[src/rtl/mac_lane_array.sv]
`default_nettype none
// ============================================================================
// Module      : mac_lane_array
// Description : Pipelined multi-lane multiply-accumulate unit. Each accepted
//               beat carries LANES unsigned-activation x signed-weight pairs.
//               The products are summed across lanes and accumulated over a
//               group of beats closed by in_last. The group total is rounded,
//               arithmetically shifted right by a runtime scale, saturated and
//               presented on a valid/ready output.
// Revision    : 1.0 - initial release
// ============================================================================
module mac_lane_array #(
  parameter int LANES       = 4,
  parameter int A_WIDTH     = 8,
  parameter int B_WIDTH     = 8,
  parameter int ACC_WIDTH   = 32,
  parameter int OUT_WIDTH   = 16,
  parameter int SCALE_WIDTH = 5
) (
  input  logic                         clk,
  input  logic                         arst,
  input  logic                         in_valid,
  output logic                         in_ready,
  input  logic                         in_last,
  input  logic [LANES*A_WIDTH-1:0]     a,
  input  logic [LANES*B_WIDTH-1:0]     b,
  input  logic [SCALE_WIDTH-1:0]       scale,
  output logic                         out_valid,
  input  logic                         out_ready,
  output logic signed [OUT_WIDTH-1:0]  out,
  output logic                         out_sat
);

  // Exact width of one lane product: (A_WIDTH+1)-bit signed x B_WIDTH signed.
  localparam int PROD_W = A_WIDTH + B_WIDTH + 1;
  // One guard bit so that adding the rounding constant can never overflow.
  localparam int EXT_W  = ACC_WIDTH + 1;

  localparam logic signed [EXT_W-1:0] SAT_MAX =
    {{(EXT_W-OUT_WIDTH+1){1'b0}}, {(OUT_WIDTH-1){1'b1}}};
  localparam logic signed [EXT_W-1:0] SAT_MIN =
    {{(EXT_W-OUT_WIDTH+1){1'b1}}, {(OUT_WIDTH-1){1'b0}}};

  logic stall;
  logic accept;

  // Lane products, sign-extended to accumulator width
  logic signed [ACC_WIDTH-1:0] lane_prod [LANES];

  // P1 stage
  logic                        p1_valid;
  logic                        p1_last;
  logic [SCALE_WIDTH-1:0]      p1_scale;
  logic signed [ACC_WIDTH-1:0] p1_prod [LANES];

  // P2 stage
  logic                        p2_valid;
  logic                        p2_last;
  logic [SCALE_WIDTH-1:0]      p2_scale;
  logic signed [ACC_WIDTH-1:0] p2_sum;

  // Accumulator and result path
  logic signed [ACC_WIDTH-1:0] acc;
  logic signed [ACC_WIDTH-1:0] lane_sum;
  logic signed [ACC_WIDTH-1:0] total;
  logic signed [EXT_W-1:0]     ext;
  logic signed [EXT_W-1:0]     rnd;
  logic signed [EXT_W-1:0]     shifted;
  logic signed [OUT_WIDTH-1:0] sat_val;
  logic                        sat_flag;

  // A pending result that downstream refuses freezes the whole pipeline.
  assign stall    = out_valid & ~out_ready;
  assign in_ready = ~stall;
  assign accept   = in_valid & in_ready;

  generate
    for (genvar i = 0; i < LANES; i++) begin : g_lane
      logic signed [A_WIDTH:0]   a_s;
      logic signed [B_WIDTH-1:0] b_s;
      logic signed [PROD_W-1:0]  prod;

      // Activation gets a zero sign bit so it multiplies as a signed value.
      assign a_s  = {1'b0, a[i*A_WIDTH +: A_WIDTH]};
      assign b_s  = b[i*B_WIDTH +: B_WIDTH];
      assign prod = PROD_W'(a_s) * PROD_W'(b_s);
      assign lane_prod[i] = ACC_WIDTH'(prod);
    end
  endgenerate

  // P1: capture lane products and beat sideband on accepted beats
  always_ff @(posedge clk or posedge arst) begin
    if (arst) begin
      p1_valid <= 1'b0;
      p1_last  <= 1'b0;
      p1_scale <= '0;
      for (int i = 0; i < LANES; i++) p1_prod[i] <= '0;
    end else if (!stall) begin
      p1_valid <= accept;
      if (accept) begin
        p1_last  <= in_last;
        p1_scale <= scale;
        for (int i = 0; i < LANES; i++) p1_prod[i] <= lane_prod[i];
      end
    end
  end

  // Cross-lane sum of the registered products
  always_comb begin
    lane_sum = '0;
    for (int i = 0; i < LANES; i++) lane_sum = lane_sum + p1_prod[i];
  end

  // P2: register the lane sum with its sideband
  always_ff @(posedge clk or posedge arst) begin
    if (arst) begin
      p2_valid <= 1'b0;
      p2_last  <= 1'b0;
      p2_scale <= '0;
      p2_sum   <= '0;
    end else if (!stall) begin
      p2_valid <= p1_valid;
      if (p1_valid) begin
        p2_last  <= p1_last;
        p2_scale <= p1_scale;
        p2_sum   <= lane_sum;
      end
    end
  end

  // Group total, rounding shift (half toward +inf) and output clamp
  always_comb begin
    total    = acc + p2_sum;
    ext      = {total[ACC_WIDTH-1], total};
    rnd      = EXT_W'(1) << (p2_scale - SCALE_WIDTH'(1));
    shifted  = ext;
    sat_flag = 1'b0;
    sat_val  = '0;
    if (p2_scale != '0) shifted = (ext + rnd) >>> p2_scale;
    if (shifted > SAT_MAX) begin
      sat_val  = SAT_MAX[OUT_WIDTH-1:0];
      sat_flag = 1'b1;
    end else if (shifted < SAT_MIN) begin
      sat_val  = SAT_MIN[OUT_WIDTH-1:0];
      sat_flag = 1'b1;
    end else begin
      sat_val  = shifted[OUT_WIDTH-1:0];
    end
  end

  // Accumulate; on the last beat clear acc and load the output register
  always_ff @(posedge clk or posedge arst) begin
    if (arst) begin
      acc       <= '0;
      out_valid <= 1'b0;
      out       <= '0;
      out_sat   <= 1'b0;
    end else if (!stall) begin
      // Not stalled means any held result is being consumed this edge.
      out_valid <= 1'b0;
      if (p2_valid) begin
        if (p2_last) begin
          acc       <= '0;
          out       <= sat_val;
          out_sat   <= sat_flag;
          out_valid <= 1'b1;
        end else begin
          acc <= total;
        end
      end
    end
  end

endmodule
`default_nettype wire

[config.mk]
export PLATFORM = ihp-sg13g2
export DESIGN_NAME = mac_lane_array
export DESIGN_NICKNAME = d
export VERILOG_FILES = /design/src/rtl/mac_lane_array.sv
export SDC_FILE = /design/constraint.sdc
export NUM_CORES = 1
export LEC_CHECK = 0
export BUFFER_PORTS_ARGS = -buffer_cell sg13g2_buf_2
export CAP_MARGIN = 20
export CORE_MARGIN = 22
export CORE_UTILIZATION = 40
export DETAILED_ROUTE_END_ITERATION = 8
export HOLD_SLACK_MARGIN = 0.08
export MAX_ROUTING_LAYER = Metal4
export SLEW_MARGIN = 20
export SYNTH_ARGS = -nofsm -noshare
export SYNTH_HDL_FRONTEND = slang
export SYNTH_SLANG_ARGS = --single-unit
[constraint.sdc]
create_clock -name clk -period 3.7 [get_ports clk]
set_input_delay 0.185 -clock clk [delete_from_list [all_inputs] [get_ports clk]]
set_output_delay 0.185 -clock clk [all_outputs]
set_load 0.05 [all_outputs]
==> impl_results.md, run 1 <==
* Well tap count at 0
* Die ar. at between 0.1 and 0.15 mm²
* Max-slew violation count at 0
* Clock Path Buffers at 3
* Pre-CTS setup slack at -241 ps
* Gr usage total at a little under an eighth
* First-pass GRT wire length at approximately 160,000 µm
* Num rows at 88
* Unrepaired setup endpoints after global routing: yes
* Area of the multi-input gates at about 0.034 mm²
* Clock-pin slew on the worst setup and hold paths at approximately 20 ps
* Routed Antenna Nets at 0
* Share of layout cells above drive strength 1 at about 5.9%
* Initial Utilization at around 40%
* Cells after Synth at 4,040
* Relative slew slack at 84.1%
* Crit path top cell by count: buf_2
* Slew @ Worst Pin at between 300 and 400 ps
* Crit end category: flip-flop
* Synth Register Bits at about 150
* Synth area leaders: dfrbpq_1 (16%), xnor2_1 (13%), nand2_1 (11%)
* Overall Power at 20.9 mW
* Failing checks: fanout limit, setup timing
* CP Class: reg -> reg
* Skew-Pair Late Insertion Delay at around 300 ps
* Metal3 WL at 43,000 µm
* Startpoint Class: flip-flop
* Nets@finish at 4,417
* Final Setup Violations at 16
* Via density at about 6.2
* Average cell area after synthesis at 11.2 µm²
* Initial antenna violation count at 0
* GRT Residual Overflow at 0
* Max Clk Rate at 252 MHz
* Critical path required time at roughly 3900 ps
* WL/cell at 22.6 µm
* Largest net degree at the start of global routing at 17
* Final hold violations at 0
* CP Data Arrival Time at between 4000 and 5000 ps
* CTS Buf Count at 49
* Cell taking the most area after synthesis: dfrbpq_1
* Final RePlAce weighted congestion at slightly above 0.6
* Syn nets at ~4,000
* Setup Skew at 10.4 ps
* Number of clock sinks at about 150
* Area growth syn-to-layout at 9.35%
* Syn Std Cell Area at approximately 0.045 mm²
* Post-synthesis sequential area ratio at ~16%
* Metal4 wire len at 5060 µm
* Die Width at approximately 380 µm
* LEAKAGE at around 4100 nW
* IR drop worst, VDD at around 40 mV
* Share of the synthesized area in the top cell type at about 16%
* Core Footprint at about 0.11 mm²
* Floorplan die height at approximately 380 µm
* Crit Path Max Fanout at 8
* Hold WC Path Type: in -> reg
* Status: finished, violations left
* Synth Flop Type: dfrbpq_1
* CP max stage delay at roughly 270 ps
* # IOs at 93
* DRC at 0
* Netlist cell types at 38
* Max Cap Viol at 0
* Vias in the first global route at roughly 26,000
* Wire length on Metal2 at a little over 50,000 µm
* PwrDens at 422 mW/mm²
* Max-fanout violation count at 1
* DR pass1 iterations at 5
* IO buf count at slightly above 90
* Synthesis Warnings at 1
* Diodes inserted at 0
* Vias post-DR at 26,900
* Top-count cell post-synth: nand2_1
* FF+latch area at just over 0.007 mm²
* Root Buffer: buf_16
* Hpwl dp at ~81,000 µm
* Fin crit period at 3970 ps
* Top cells by count, synth: nand2_1 (659), o21ai_1 (492), buf_1 (411), xnor2_1 (395), nor2_1 (346)
* Period utilization at 107%
* Final setup margin at -268 ps
* Slowest-stage cell, CP: or4_2
* Initial drt markers at around 1,400
* TritonCTS clock tree: done
* H-tree levels at 5
* FILL cells at between 7,000 and 8,000
* Routed wire length at between 90,000 and 100,000 µm
[metrics by stage]
stage | instance area [µm²] | std cells | setup TNS, ps | hold WS, ps | util [%]
2_1_floorplan | 45400 | 4040 | -571 | 279 | -
3_3_place_gp | 46700 | 4238 | -2400 | 290 | 41.7
3_5_place_dp | 46700 | 4238 | -3460 | 294 | 41.7
4_1_cts | 49400 | 4336 | -1650 | 98.2 | 44.1
5_1_grt | 49600 | 4354 | -8400 | 98.3 | 44.3
6_report | 49600 | 4354 | -3760 | 138 | 44.3
[layout make-up]
type,instances,area share (%)
multi-input combinational,3289,67.8
clock inverter,13,0.143
clock buffer,49,4.48
sequential,147,14.5
inverter,108,1.19
timing repair buffer,748,11.9
[final timing paths]
check	start	end	slack, ps	cells after the start
max in group asynchronous	arst	out[13]$_DFFE_PP0P_	2520	6
min in group asynchronous	arst	p1_scale[0]$_DFFE_PP0P_	370	3
min	scale[4]	p1_scale[4]$_DFFE_PP0P_	140	2
max reg2reg	p2_sum[3]$_DFFE_PP0P_	out[9]$_DFFE_PP0P_	-270	27
min reg2reg	p1_valid$_DFFE_PP0N_	p1_valid$_DFFE_PP0N_	300	2
max	p2_sum[3]$_DFFE_PP0P_	out[9]$_DFFE_PP0P_	-270	27
[logic make-up after synthesis]
group                     share of synthesized area, %
AOI/OAI and AO/OA                                 21.0
xor gates and xnor gates                          17.4
buffers and inverters                             10.3
DFF                                               15.9
muxes                                             4.92
and+or+nand+nor                                   30.4
[routing by layer]
| metal | vias up | part of all wire, % | GRT usage (%) |
|---|---|---|---|
| Metal2 | 12200 | 51 | 21.4 |
| Metal1 | 14100 | - | - |
| Metal4 | 0 | 5.1 | 0.152 |
| Metal3 | 677 | 44 | 13.8 |
| Metal5 | - | 0 | - |
[state kept, by name (all words and copies together) (netlist names)]
signal     cells
p2_valid       1
p1_prod       64
p2_sum        19
p1_last        1
p1_scale       5
out_sat        1
acc           32
p2_last        1
out           16
p2_scale       5
p1_valid       1
out_valid      1
[worst max-delay path, delay by kind of cell (launching register included)]
family | cells | cell delay (ps)
flip-flops | 1 | 190
AO/OA/AOI/OAI | 9 | 1260
buffers and inverters | 7 | 830
AND/OR/NAND/NOR | 10 | 1440
XOR/XNOR | 1 | 120
[timing repair]
item / CTS / global route
endpoints found under the hold margin: 5 / 0
setup buffers: 31 / 20
setup endpoints to repair: 18 / 19
hold buffers: 5 / 0
gates resized for setup: 17 / 24
pin swaps: 33 / 31
[report_power, final]
group	switching (mW)	total [mW]	internal, mW
combinational	8.37	14.6	6.27
sequential	0.519	3.64	3.12
clock	0.701	2.63	1.93
[layout by cell type (no fill, tap or decap), types with 10 or more instances in the layout]
| cell | Yosys | routed |
|---|---|---|
| a21o_1 | 90 | 89 |
| buf_2 | 51 | 139 |
| or3_1 | 22 | 22 |
| and3_1 | 18 | 18 |
| nand2b_1 | 103 | 103 |
| mux4_1 | 10 | 10 |
| and2_1 | 105 | 105 |
| a22oi_1 | 81 | 81 |
| nand2_1 | 659 | 658 |
| buf_16 | 2 | 49 |
| mux2_1 | 102 | 102 |
| nor2b_1 | 59 | 59 |
| nor4_1 | 30 | 24 |
| a21oi_2 | 11 | 24 |
| buf_1 | 411 | 588 |
| nand4_1 | 44 | 44 |
| a21oi_1 | 246 | 233 |
| buf_4 | 21 | 11 |
| a221oi_1 | 46 | 46 |
| nand3b_1 | 15 | 15 |
| xor2_1 | 150 | 150 |
| nor4_2 | 4 | 10 |
| nor2_1 | 346 | 344 |
| o21ai_1 | 492 | 492 |
| nand3_1 | 98 | 98 |
| nor3_1 | 74 | 74 |
| or2_1 | 67 | 67 |
| xnor2_1 | 395 | 395 |
| dfrbpq_1 | 147 | 141 |
| inv_1 | 108 | 120 |
No activity file was read; power rests on OpenSTA's default activity.
==> run 2: changes to the inputs <==
clock period = 3.3 ns   (was 3.7 ns; I/O delays follow)
==> run 2 against run 1 <==
The run still ends with fanout limit, setup timing unresolved. Worst hold slack got worse by 20 ps. Clock skew rose by 17 ps. Worst setup slack got worse by 540 ps. Register-to-register slack got worse by 540 ps. Global-route usage rose by 0.25 points. Power grew 16%. Combinational power increased by 18%. Clock power up 13%. Non-clock buffer count increased by 179. Wire length grew 2.1%. Sequential share of layout area down 0.41 points. Cell count is 4.1% higher. Largest power group unchanged.
==> impl_results.md, run 2 (synthesis results as in run 1) <==
* Reg with most FFs: p1_prod
* FILL cells at 7,118 (-1.2%)
* LEAKAGE at 4030 nW (-1.7%)
* IR drop worst, VDD at 27.0 mV (-34%)
* Startpoint Class: flip-flop
* Crit end category: flip-flop
* Die Width at 381 µm (unchanged)
* PwrDens at 474 mW/mm² (+12%)
* Final hold violations at 0 (unchanged)
* CP Data Arrival Time at 4280 ps (+140 ps)
* IO buf count at 92 (unchanged)
* Max Clk Rate at 243 MHz (-3.4%)
* WHS at 118 ps (-20.2 ps)
* Period utilization at 125% (+17 points)
* Well tap count at 0 (unchanged)
* First-pass GRT wire length at 159,000 µm (+2.1%)
* CTS Buf Count at 49 (unchanged)
* # IOs at 93 (unchanged)
* Critical path required time at 3470 ps (-400 ps)
* Hpwl dp at 82,900 µm (+2.1%)
* DRC at 0 (unchanged)
* Fin crit period at 4110 ps (+141 ps)
* Core Footprint at 0.112 mm² (unchanged)
* TritonCTS clock tree: done
* Nets@finish at 4,596 (+4.1%)
* Initial drt markers at 1,377 (-3.9%)
* Final Setup Violations at 16 (unchanged)
* Final setup margin at -810 ps (-541 ps)
* Status: finished, violations left
* Largest net degree at the start of global routing at 17 (unchanged)
* Failing checks: fanout limit, setup timing
* CP Class: reg -> reg
* Via density at 6.05 (-2.0%)
* Initial antenna violation count at 0 (unchanged)
* H-tree levels at 5 (unchanged)
* GRT Residual Overflow at 0 (unchanged)
* Regs by FF count: p1_prod: 64 flops, acc: 32 flops, p2_sum: 19 flops
* Max Cap Viol at 0 (unchanged)
* Share of layout cells above drive strength 1 at 6.40% (+0.54 points)
* Area growth syn-to-layout at 12.6%
* Slew @ Worst Pin at 460 ps (+60.4 ps)
* Routed Antenna Nets at 0 (unchanged)
* Die ar. at 0.145 mm² (unchanged)
* Floorplan die height at 381 µm (unchanged)
* DR pass1 iterations at 5 (unchanged)
* Max-fanout violation count at 1 (unchanged)
* Unrepaired setup endpoints after global routing: yes
* Crit Path Max Fanout at 8 (unchanged)
* Max FFs per register at 64 (unchanged)
* Sw power at 11.0 mW (+15%)
* Max-slew violation count at 0 (unchanged)
* WL/cell at 22.2 µm (-2.0%)
* Setup TNS at -12,550 ps (-8790 ps)
* Setup Skew at 27.5 ps (+17.0 ps)
* Routed wire length at 100,000 µm (+2.1%)
* Num rows at 88 (unchanged)
* Clock-pin slew on the worst setup and hold paths at 20 ps (about the same)
* Clock Path Buffers at 3 (unchanged)
* Hold WC Path Type: in -> reg
* Vias in the first global route at 26,700 (+2.6%)
* Commonest non-fill, non-tap cell in the layout: buf_1
* Initial Utilization at 40.5% (unchanged)
* Internal Power at 13.2 mW (+17%)
* Root Buffer: buf_16
* Most frequent cells in the layout: buf_1 (747), nand2_1 (657), o21ai_1 (492)
* Skew-Pair Late Insertion Delay at 310 ps (about the same)
* Sw Share at 45.5% (-0.37 points)
* Power share of the clock group at 12.2% (-0.4 points)
* Relative slew slack at 81.7% (-2.4 points)
* Vias post-DR at 27,400 (+2.0%)
* Gr usage total at 12.2% (+0.25 points)
* Final design utilization at 45.7% (+1.3 points)
* Overall Power at 24.2 mW (+16%)
* Register share of total power at 16.7% (-0.7 points)
* Diodes inserted at 0 (unchanged)
* Final RePlAce weighted congestion at 0.640 (+2.7%)
* Number of clock sinks at 147 (unchanged)
* Combinational group share of total power at 71.0% (+1.0 points)
[run 2: final timing paths]
| check | slack (ps) | depth (start not counted) | start | endpoint |
|---|---|---|---|---|
| max | -810 | 26 | p2_sum[3]$_DFFE_PP0P_ | out[1]$_DFFE_PP0P_ |
| max reg2reg | -810 | 26 | p2_sum[3]$_DFFE_PP0P_ | out[1]$_DFFE_PP0P_ |
| max in group asynchronous | 2110 | 6 | arst | p1_prod[70]$_DFFE_PP0P_ |
| min in group asynchronous | 480 | 3 | arst | p2_sum[11]$_DFFE_PP0P_ |
| min reg2reg | 300 | 2 | out[14]$_DFFE_PP0P_ | out[14]$_DFFE_PP0P_ |
| min | 120 | 2 | scale[2] | p1_scale[2]$_DFFE_PP0P_ |
[run 2: critical path, cell delays in order, from the launching register on]
cell	delay, ps
dfrbpq_2	210
nand2_1	80
a221oi_1	210
or4_1	190
buf_8	100
nand3_1	130
buf_1	100
and3_2	90
o21ai_1	170
buf_1	110
and2_1	90
a21o_1	120
a221oi_1	130
or4_2	290
a221oi_1	160
buf_2	140
o21ai_1	100
buf_8	110
a21o_1	110
a221oi_1	220
and3_2	220
mux4_1	190
nand4_1	160
nor4_2	220
buf_4	170
o21ai_1	90
a21oi_2	70
[run 2: per-layer routing]
layer	global-route usage [%]	wire (µm)
Metal5	-	0
Metal4	0.307	5000
Metal3	14.1	43200
Metal2	21.8	52300
[run 2: final cells by class]
| cell class | count | area (µm²) | share of cell area [%] |
|---|---|---|---|
| inverter | 108 | 590 | 1.15 |
| sequential | 147 | 7220 | 14.1 |
| clock inverter | 13 | 70.8 | 0.138 |
| multi-input combinational | 3289 | 33700 | 65.9 |
| timing repair buffer | 927 | 7300 | 14.3 |
| clock buffer | 49 | 2220 | 4.35 |
[run 2: what timing repair did]
action,in CTS,in global routing
setup buffers,37,26
pin swaps,36,69
hold buffers,5,0
gates resized for setup,10,42
endpoints found under the hold margin,5,0
setup endpoints to repair,19,22
[run 2: metrics by stage]
stage | setup WS, ps | instance area (µm²) | instances
6_report | -810 | 51100 | 4533
5_1_grt | -1050 | 51100 | 4533
4_1_cts | -615 | 50700 | 4511
3_5_place_dp | -705 | 48000 | 4407
3_3_place_gp | -543 | 48000 | 4407
2_1_floorplan | -457 | 45400 | 4040
[run 2: power by group through the flow]
stage / Sequential (mW) / Clock [mW] / Combinational (mW)
3_3_place_gp: 4.05 / 0 / 16.3
4_1_cts: 4.06 / 2.97 / 16.7
6_report: 4.05 / 2.96 / 17.2
5_1_grt: 4.14 / 3.07 / 19.0
2_1_floorplan: 3.79 / 0 / 12.4
3_5_place_dp: 4.07 / 0 / 16.4
==> run 3: changes to the inputs <==
SETUP_SLACK_MARGIN = 0.02   (was not set)
clock period = 5.1 ns   (was 3.3 ns; I/O delays follow)
==> run 3 against run 2 <==
The run ends with fanout limit unresolved. Clock skew shrank 11 ps. Via count shrank 7.1%. Clock power shrank 35%. Wire length shrank 6.0%. Non-clock buffer count shrank 581. Maximum frequency shrank 14%. Critical path depth shrank 1. Die area is the same. Worst hold slack gained 38 ps. Global-route usage shrank 0.74 points. Sequential power shrank 34%. Count of clock-buffer cells in the layout is the same. Critical path type unchanged. Largest power group unchanged. Highest routed layer unchanged.
==> impl_results.md, run 3 (synthesis results as in run 1) <==
* RR Startpoint: acc[0]$_DFFE_PP0P_
* Skew-Pair Late Insertion Delay at 300 ps (about the same)
* Most frequent cells in the layout: nand2_1 (659), o21ai_1 (492), xnor2_1 (395)
* Fin crit period at 4760 ps (+650 ps)
* Setup Skew at 16.1 ps (-11.4 ps)
* Reg2reg end: out[7]$_DFFE_PP0P_
* Period utilization at 93.3% (-31 points)
* Floorplan die height at 381 µm (unchanged)
* Final hold violations at 0 (unchanged)
* Final RePlAce weighted congestion at 0.656 (+2.4%)
* Wire length on Metal2 at 49,100 µm (-6.1%)
* Status: finished, violations left
* Unrepaired setup endpoints after global routing: no
* Metal3 WL at 41,000 µm (-5.1%)
* LEAKAGE at 4300 nW (+6.8%)
* Metal4 wire len at 4400 µm (-12%)
* Max Cap Viol at 0 (unchanged)
* Core Footprint at 0.112 mm² (unchanged)
* Final Setup Violations at 0 (-16)
* Diodes inserted at 0 (unchanged)
* FILL cells at 7,226 (+1.5%)
* Vias in the first global route at 24,500 (-8.2%)
* Area of the multi-input gates at 0.0335 mm² (-0.64%)
* Nets@finish at 4,015 (-13%)
* Reg with most FFs: p1_prod
* DR pass1 iterations at 5 (unchanged)
* Well tap count at 0 (unchanged)
* Via density at 6.45 (+6.6%)
* Hold endpoint: p1_scale[2]$_DFFE_PP0P_
* Worst hold path startpoint: scale[2]
* Die ar. at 0.145 mm² (unchanged)
* Die Width at 381 µm (unchanged)
* CP Data Arrival Time at 4940 ps (+660 ps)
* Initial drt markers at 1,402 (+1.8%)
* Number of clock sinks at 147 (unchanged)
* Largest net degree at the start of global routing at 17 (unchanged)
* Clock Path Buffers at 3 (unchanged)
* Root Buffer: buf_16
* Critical path required time at 5280 ps (+1810 ps)
* WL/cell at 23.9 µm (+7.8%)
* H-tree levels at 5 (unchanged)
* Regs by FF count: p1_prod: 64 flops, acc: 32 flops, p2_sum: 19 flops
* CP Class: reg -> reg
* Num rows at 88 (unchanged)
* WHS Path Cells at 2 (unchanged)
* PwrDens at 302 mW/mm² (-36%)
* Gr usage total at 11.5% (-0.74 points)
* Final design utilization at 41.3% (-4.3 points)
* TritonCTS clock tree: done
* GRT Residual Overflow at 0 (unchanged)
* Vias post-DR at 25,500 (-7.1%)
* Worst Setup SP: acc[0]$_DFFE_PP0P_
* Crit end category: flip-flop
* Routed wire length at 94,500 µm (-6.0%)
* R2R depth at 25 (-3.8%)
* Startpoint Class: flip-flop
* Failing checks: fanout limit
* Clock-pin slew on the worst setup and hold paths at 20 ps (about the same)
* # IOs at 93 (unchanged)
* Max-fanout violation count at 1 (unchanged)
* Hpwl dp at 77,200 µm (-6.8%)
* Max-slew violation count at 0 (unchanged)
* Setup TNS at 0 ps (+12,550 ps)
* Max FFs per register at 64 (unchanged)
* Crit Path Max Fanout at 8 (unchanged)
* Hold WC Path Type: in -> reg
* DRC at 0 (unchanged)
* Share of layout cells above drive strength 1 at 4.18% (-2.2 points)
* Initial Utilization at 40.5% (unchanged)
* Commonest non-fill, non-tap cell in the layout: nand2_1
* Routed Antenna Nets at 0 (unchanged)
* Initial antenna violation count at 0 (unchanged)
* Area growth syn-to-layout at 1.94%
* Setup slack, reg-to-reg at 340 ps (+1150 ps)
* Max Clk Rate at 210 MHz (-14%)
* Slew @ Worst Pin at 455 ps (-4.70 ps)
* IR drop worst, VDD at 26.9 mV (-0.39%)
* Relative slew slack at 81.8% (+0.19 points)
* FF+latch area at 0.00720 mm² (-0.23%)
* First-pass GRT wire length at 150,000 µm (-6.0%)
* CTS Buf Count at 49 (unchanged)
* IO buf count at 92 (unchanged)
run 3: repair_timing:
action,4_1_cts,5_1_grt
resized for setup,0,1
endpoints found under the hold margin,0,0
hold buffers,0,0
endpoints found under the setup margin,0,16
setup buffers,0,7
run 3: final cells by class:
cell class	instances	area share, %
flip-flops and latches	147	15.6
inverters	108	1.27
clock buffers	49	4.81
multi-input cells	3289	72.4
clock inverters	13	0.153
repair buffers	346	5.80
run 3: report_power, final:
part           internal [mW]  switching, mW
clock                   1.40          0.512
combinational           3.76           5.62
sequential              2.26          0.422
run 3: per-stage QoR:
stage	total power [mW]	hold slack (ps)	cell area [µm²]	worst slack, ps	cells
2_1_floorplan	10.5	279	45400	1220	4040
3_3_place_gp	11.9	295	43900	458	3883
3_5_place_dp	11.9	293	43900	306	3883
4_1_cts	13.9	110	46200	312	3945
5_1_grt	15.1	101	46200	47.4	3952
6_report	14.0	155	46200	340	3952
run 3: metal layers:
layer   vias to the layer above  track usage, %  share of wire, %
Metal1                    13200               -                 -
Metal2                    11600            20.5                52
Metal3                      685            13.2                43
Metal4                        0           0.278               4.7
Metal5                        -               -                 0
run 3: how the worst max path moves through the flow:
stage,to,cells after the start
after floorplan,out[3]$_DFFE_PP0P_,30
after global placement,out[7]$_DFFE_PP0P_,26
after detailed placement,out[13]$_DFFE_PP0P_,23
after CTS,out[13]$_DFFE_PP0P_,23
after global routing,out[7]$_DFFE_PP0P_,25
final,out[7]$_DFFE_PP0P_,25
run 3: critical path: stages (launching register included):
cell,delay (ps)
dfrbpq_1,230
a22oi_1,200
a221oi_1,120
or4_1,320
a21oi_1,140
nor3_2,90
a221oi_1,150
buf_1,210
buf_1,230
mux2_1,230
xor2_1,160
mux2_1,160
a22oi_1,150
o21ai_1,110
o21ai_1,260
buf_1,220
buf_1,110
a21o_1,110
nand3_1,130
and2_1,120
a221oi_1,320
nand4_1,210
nor4_2,230
buf_1,210
o21ai_1,120
a21oi_2,80
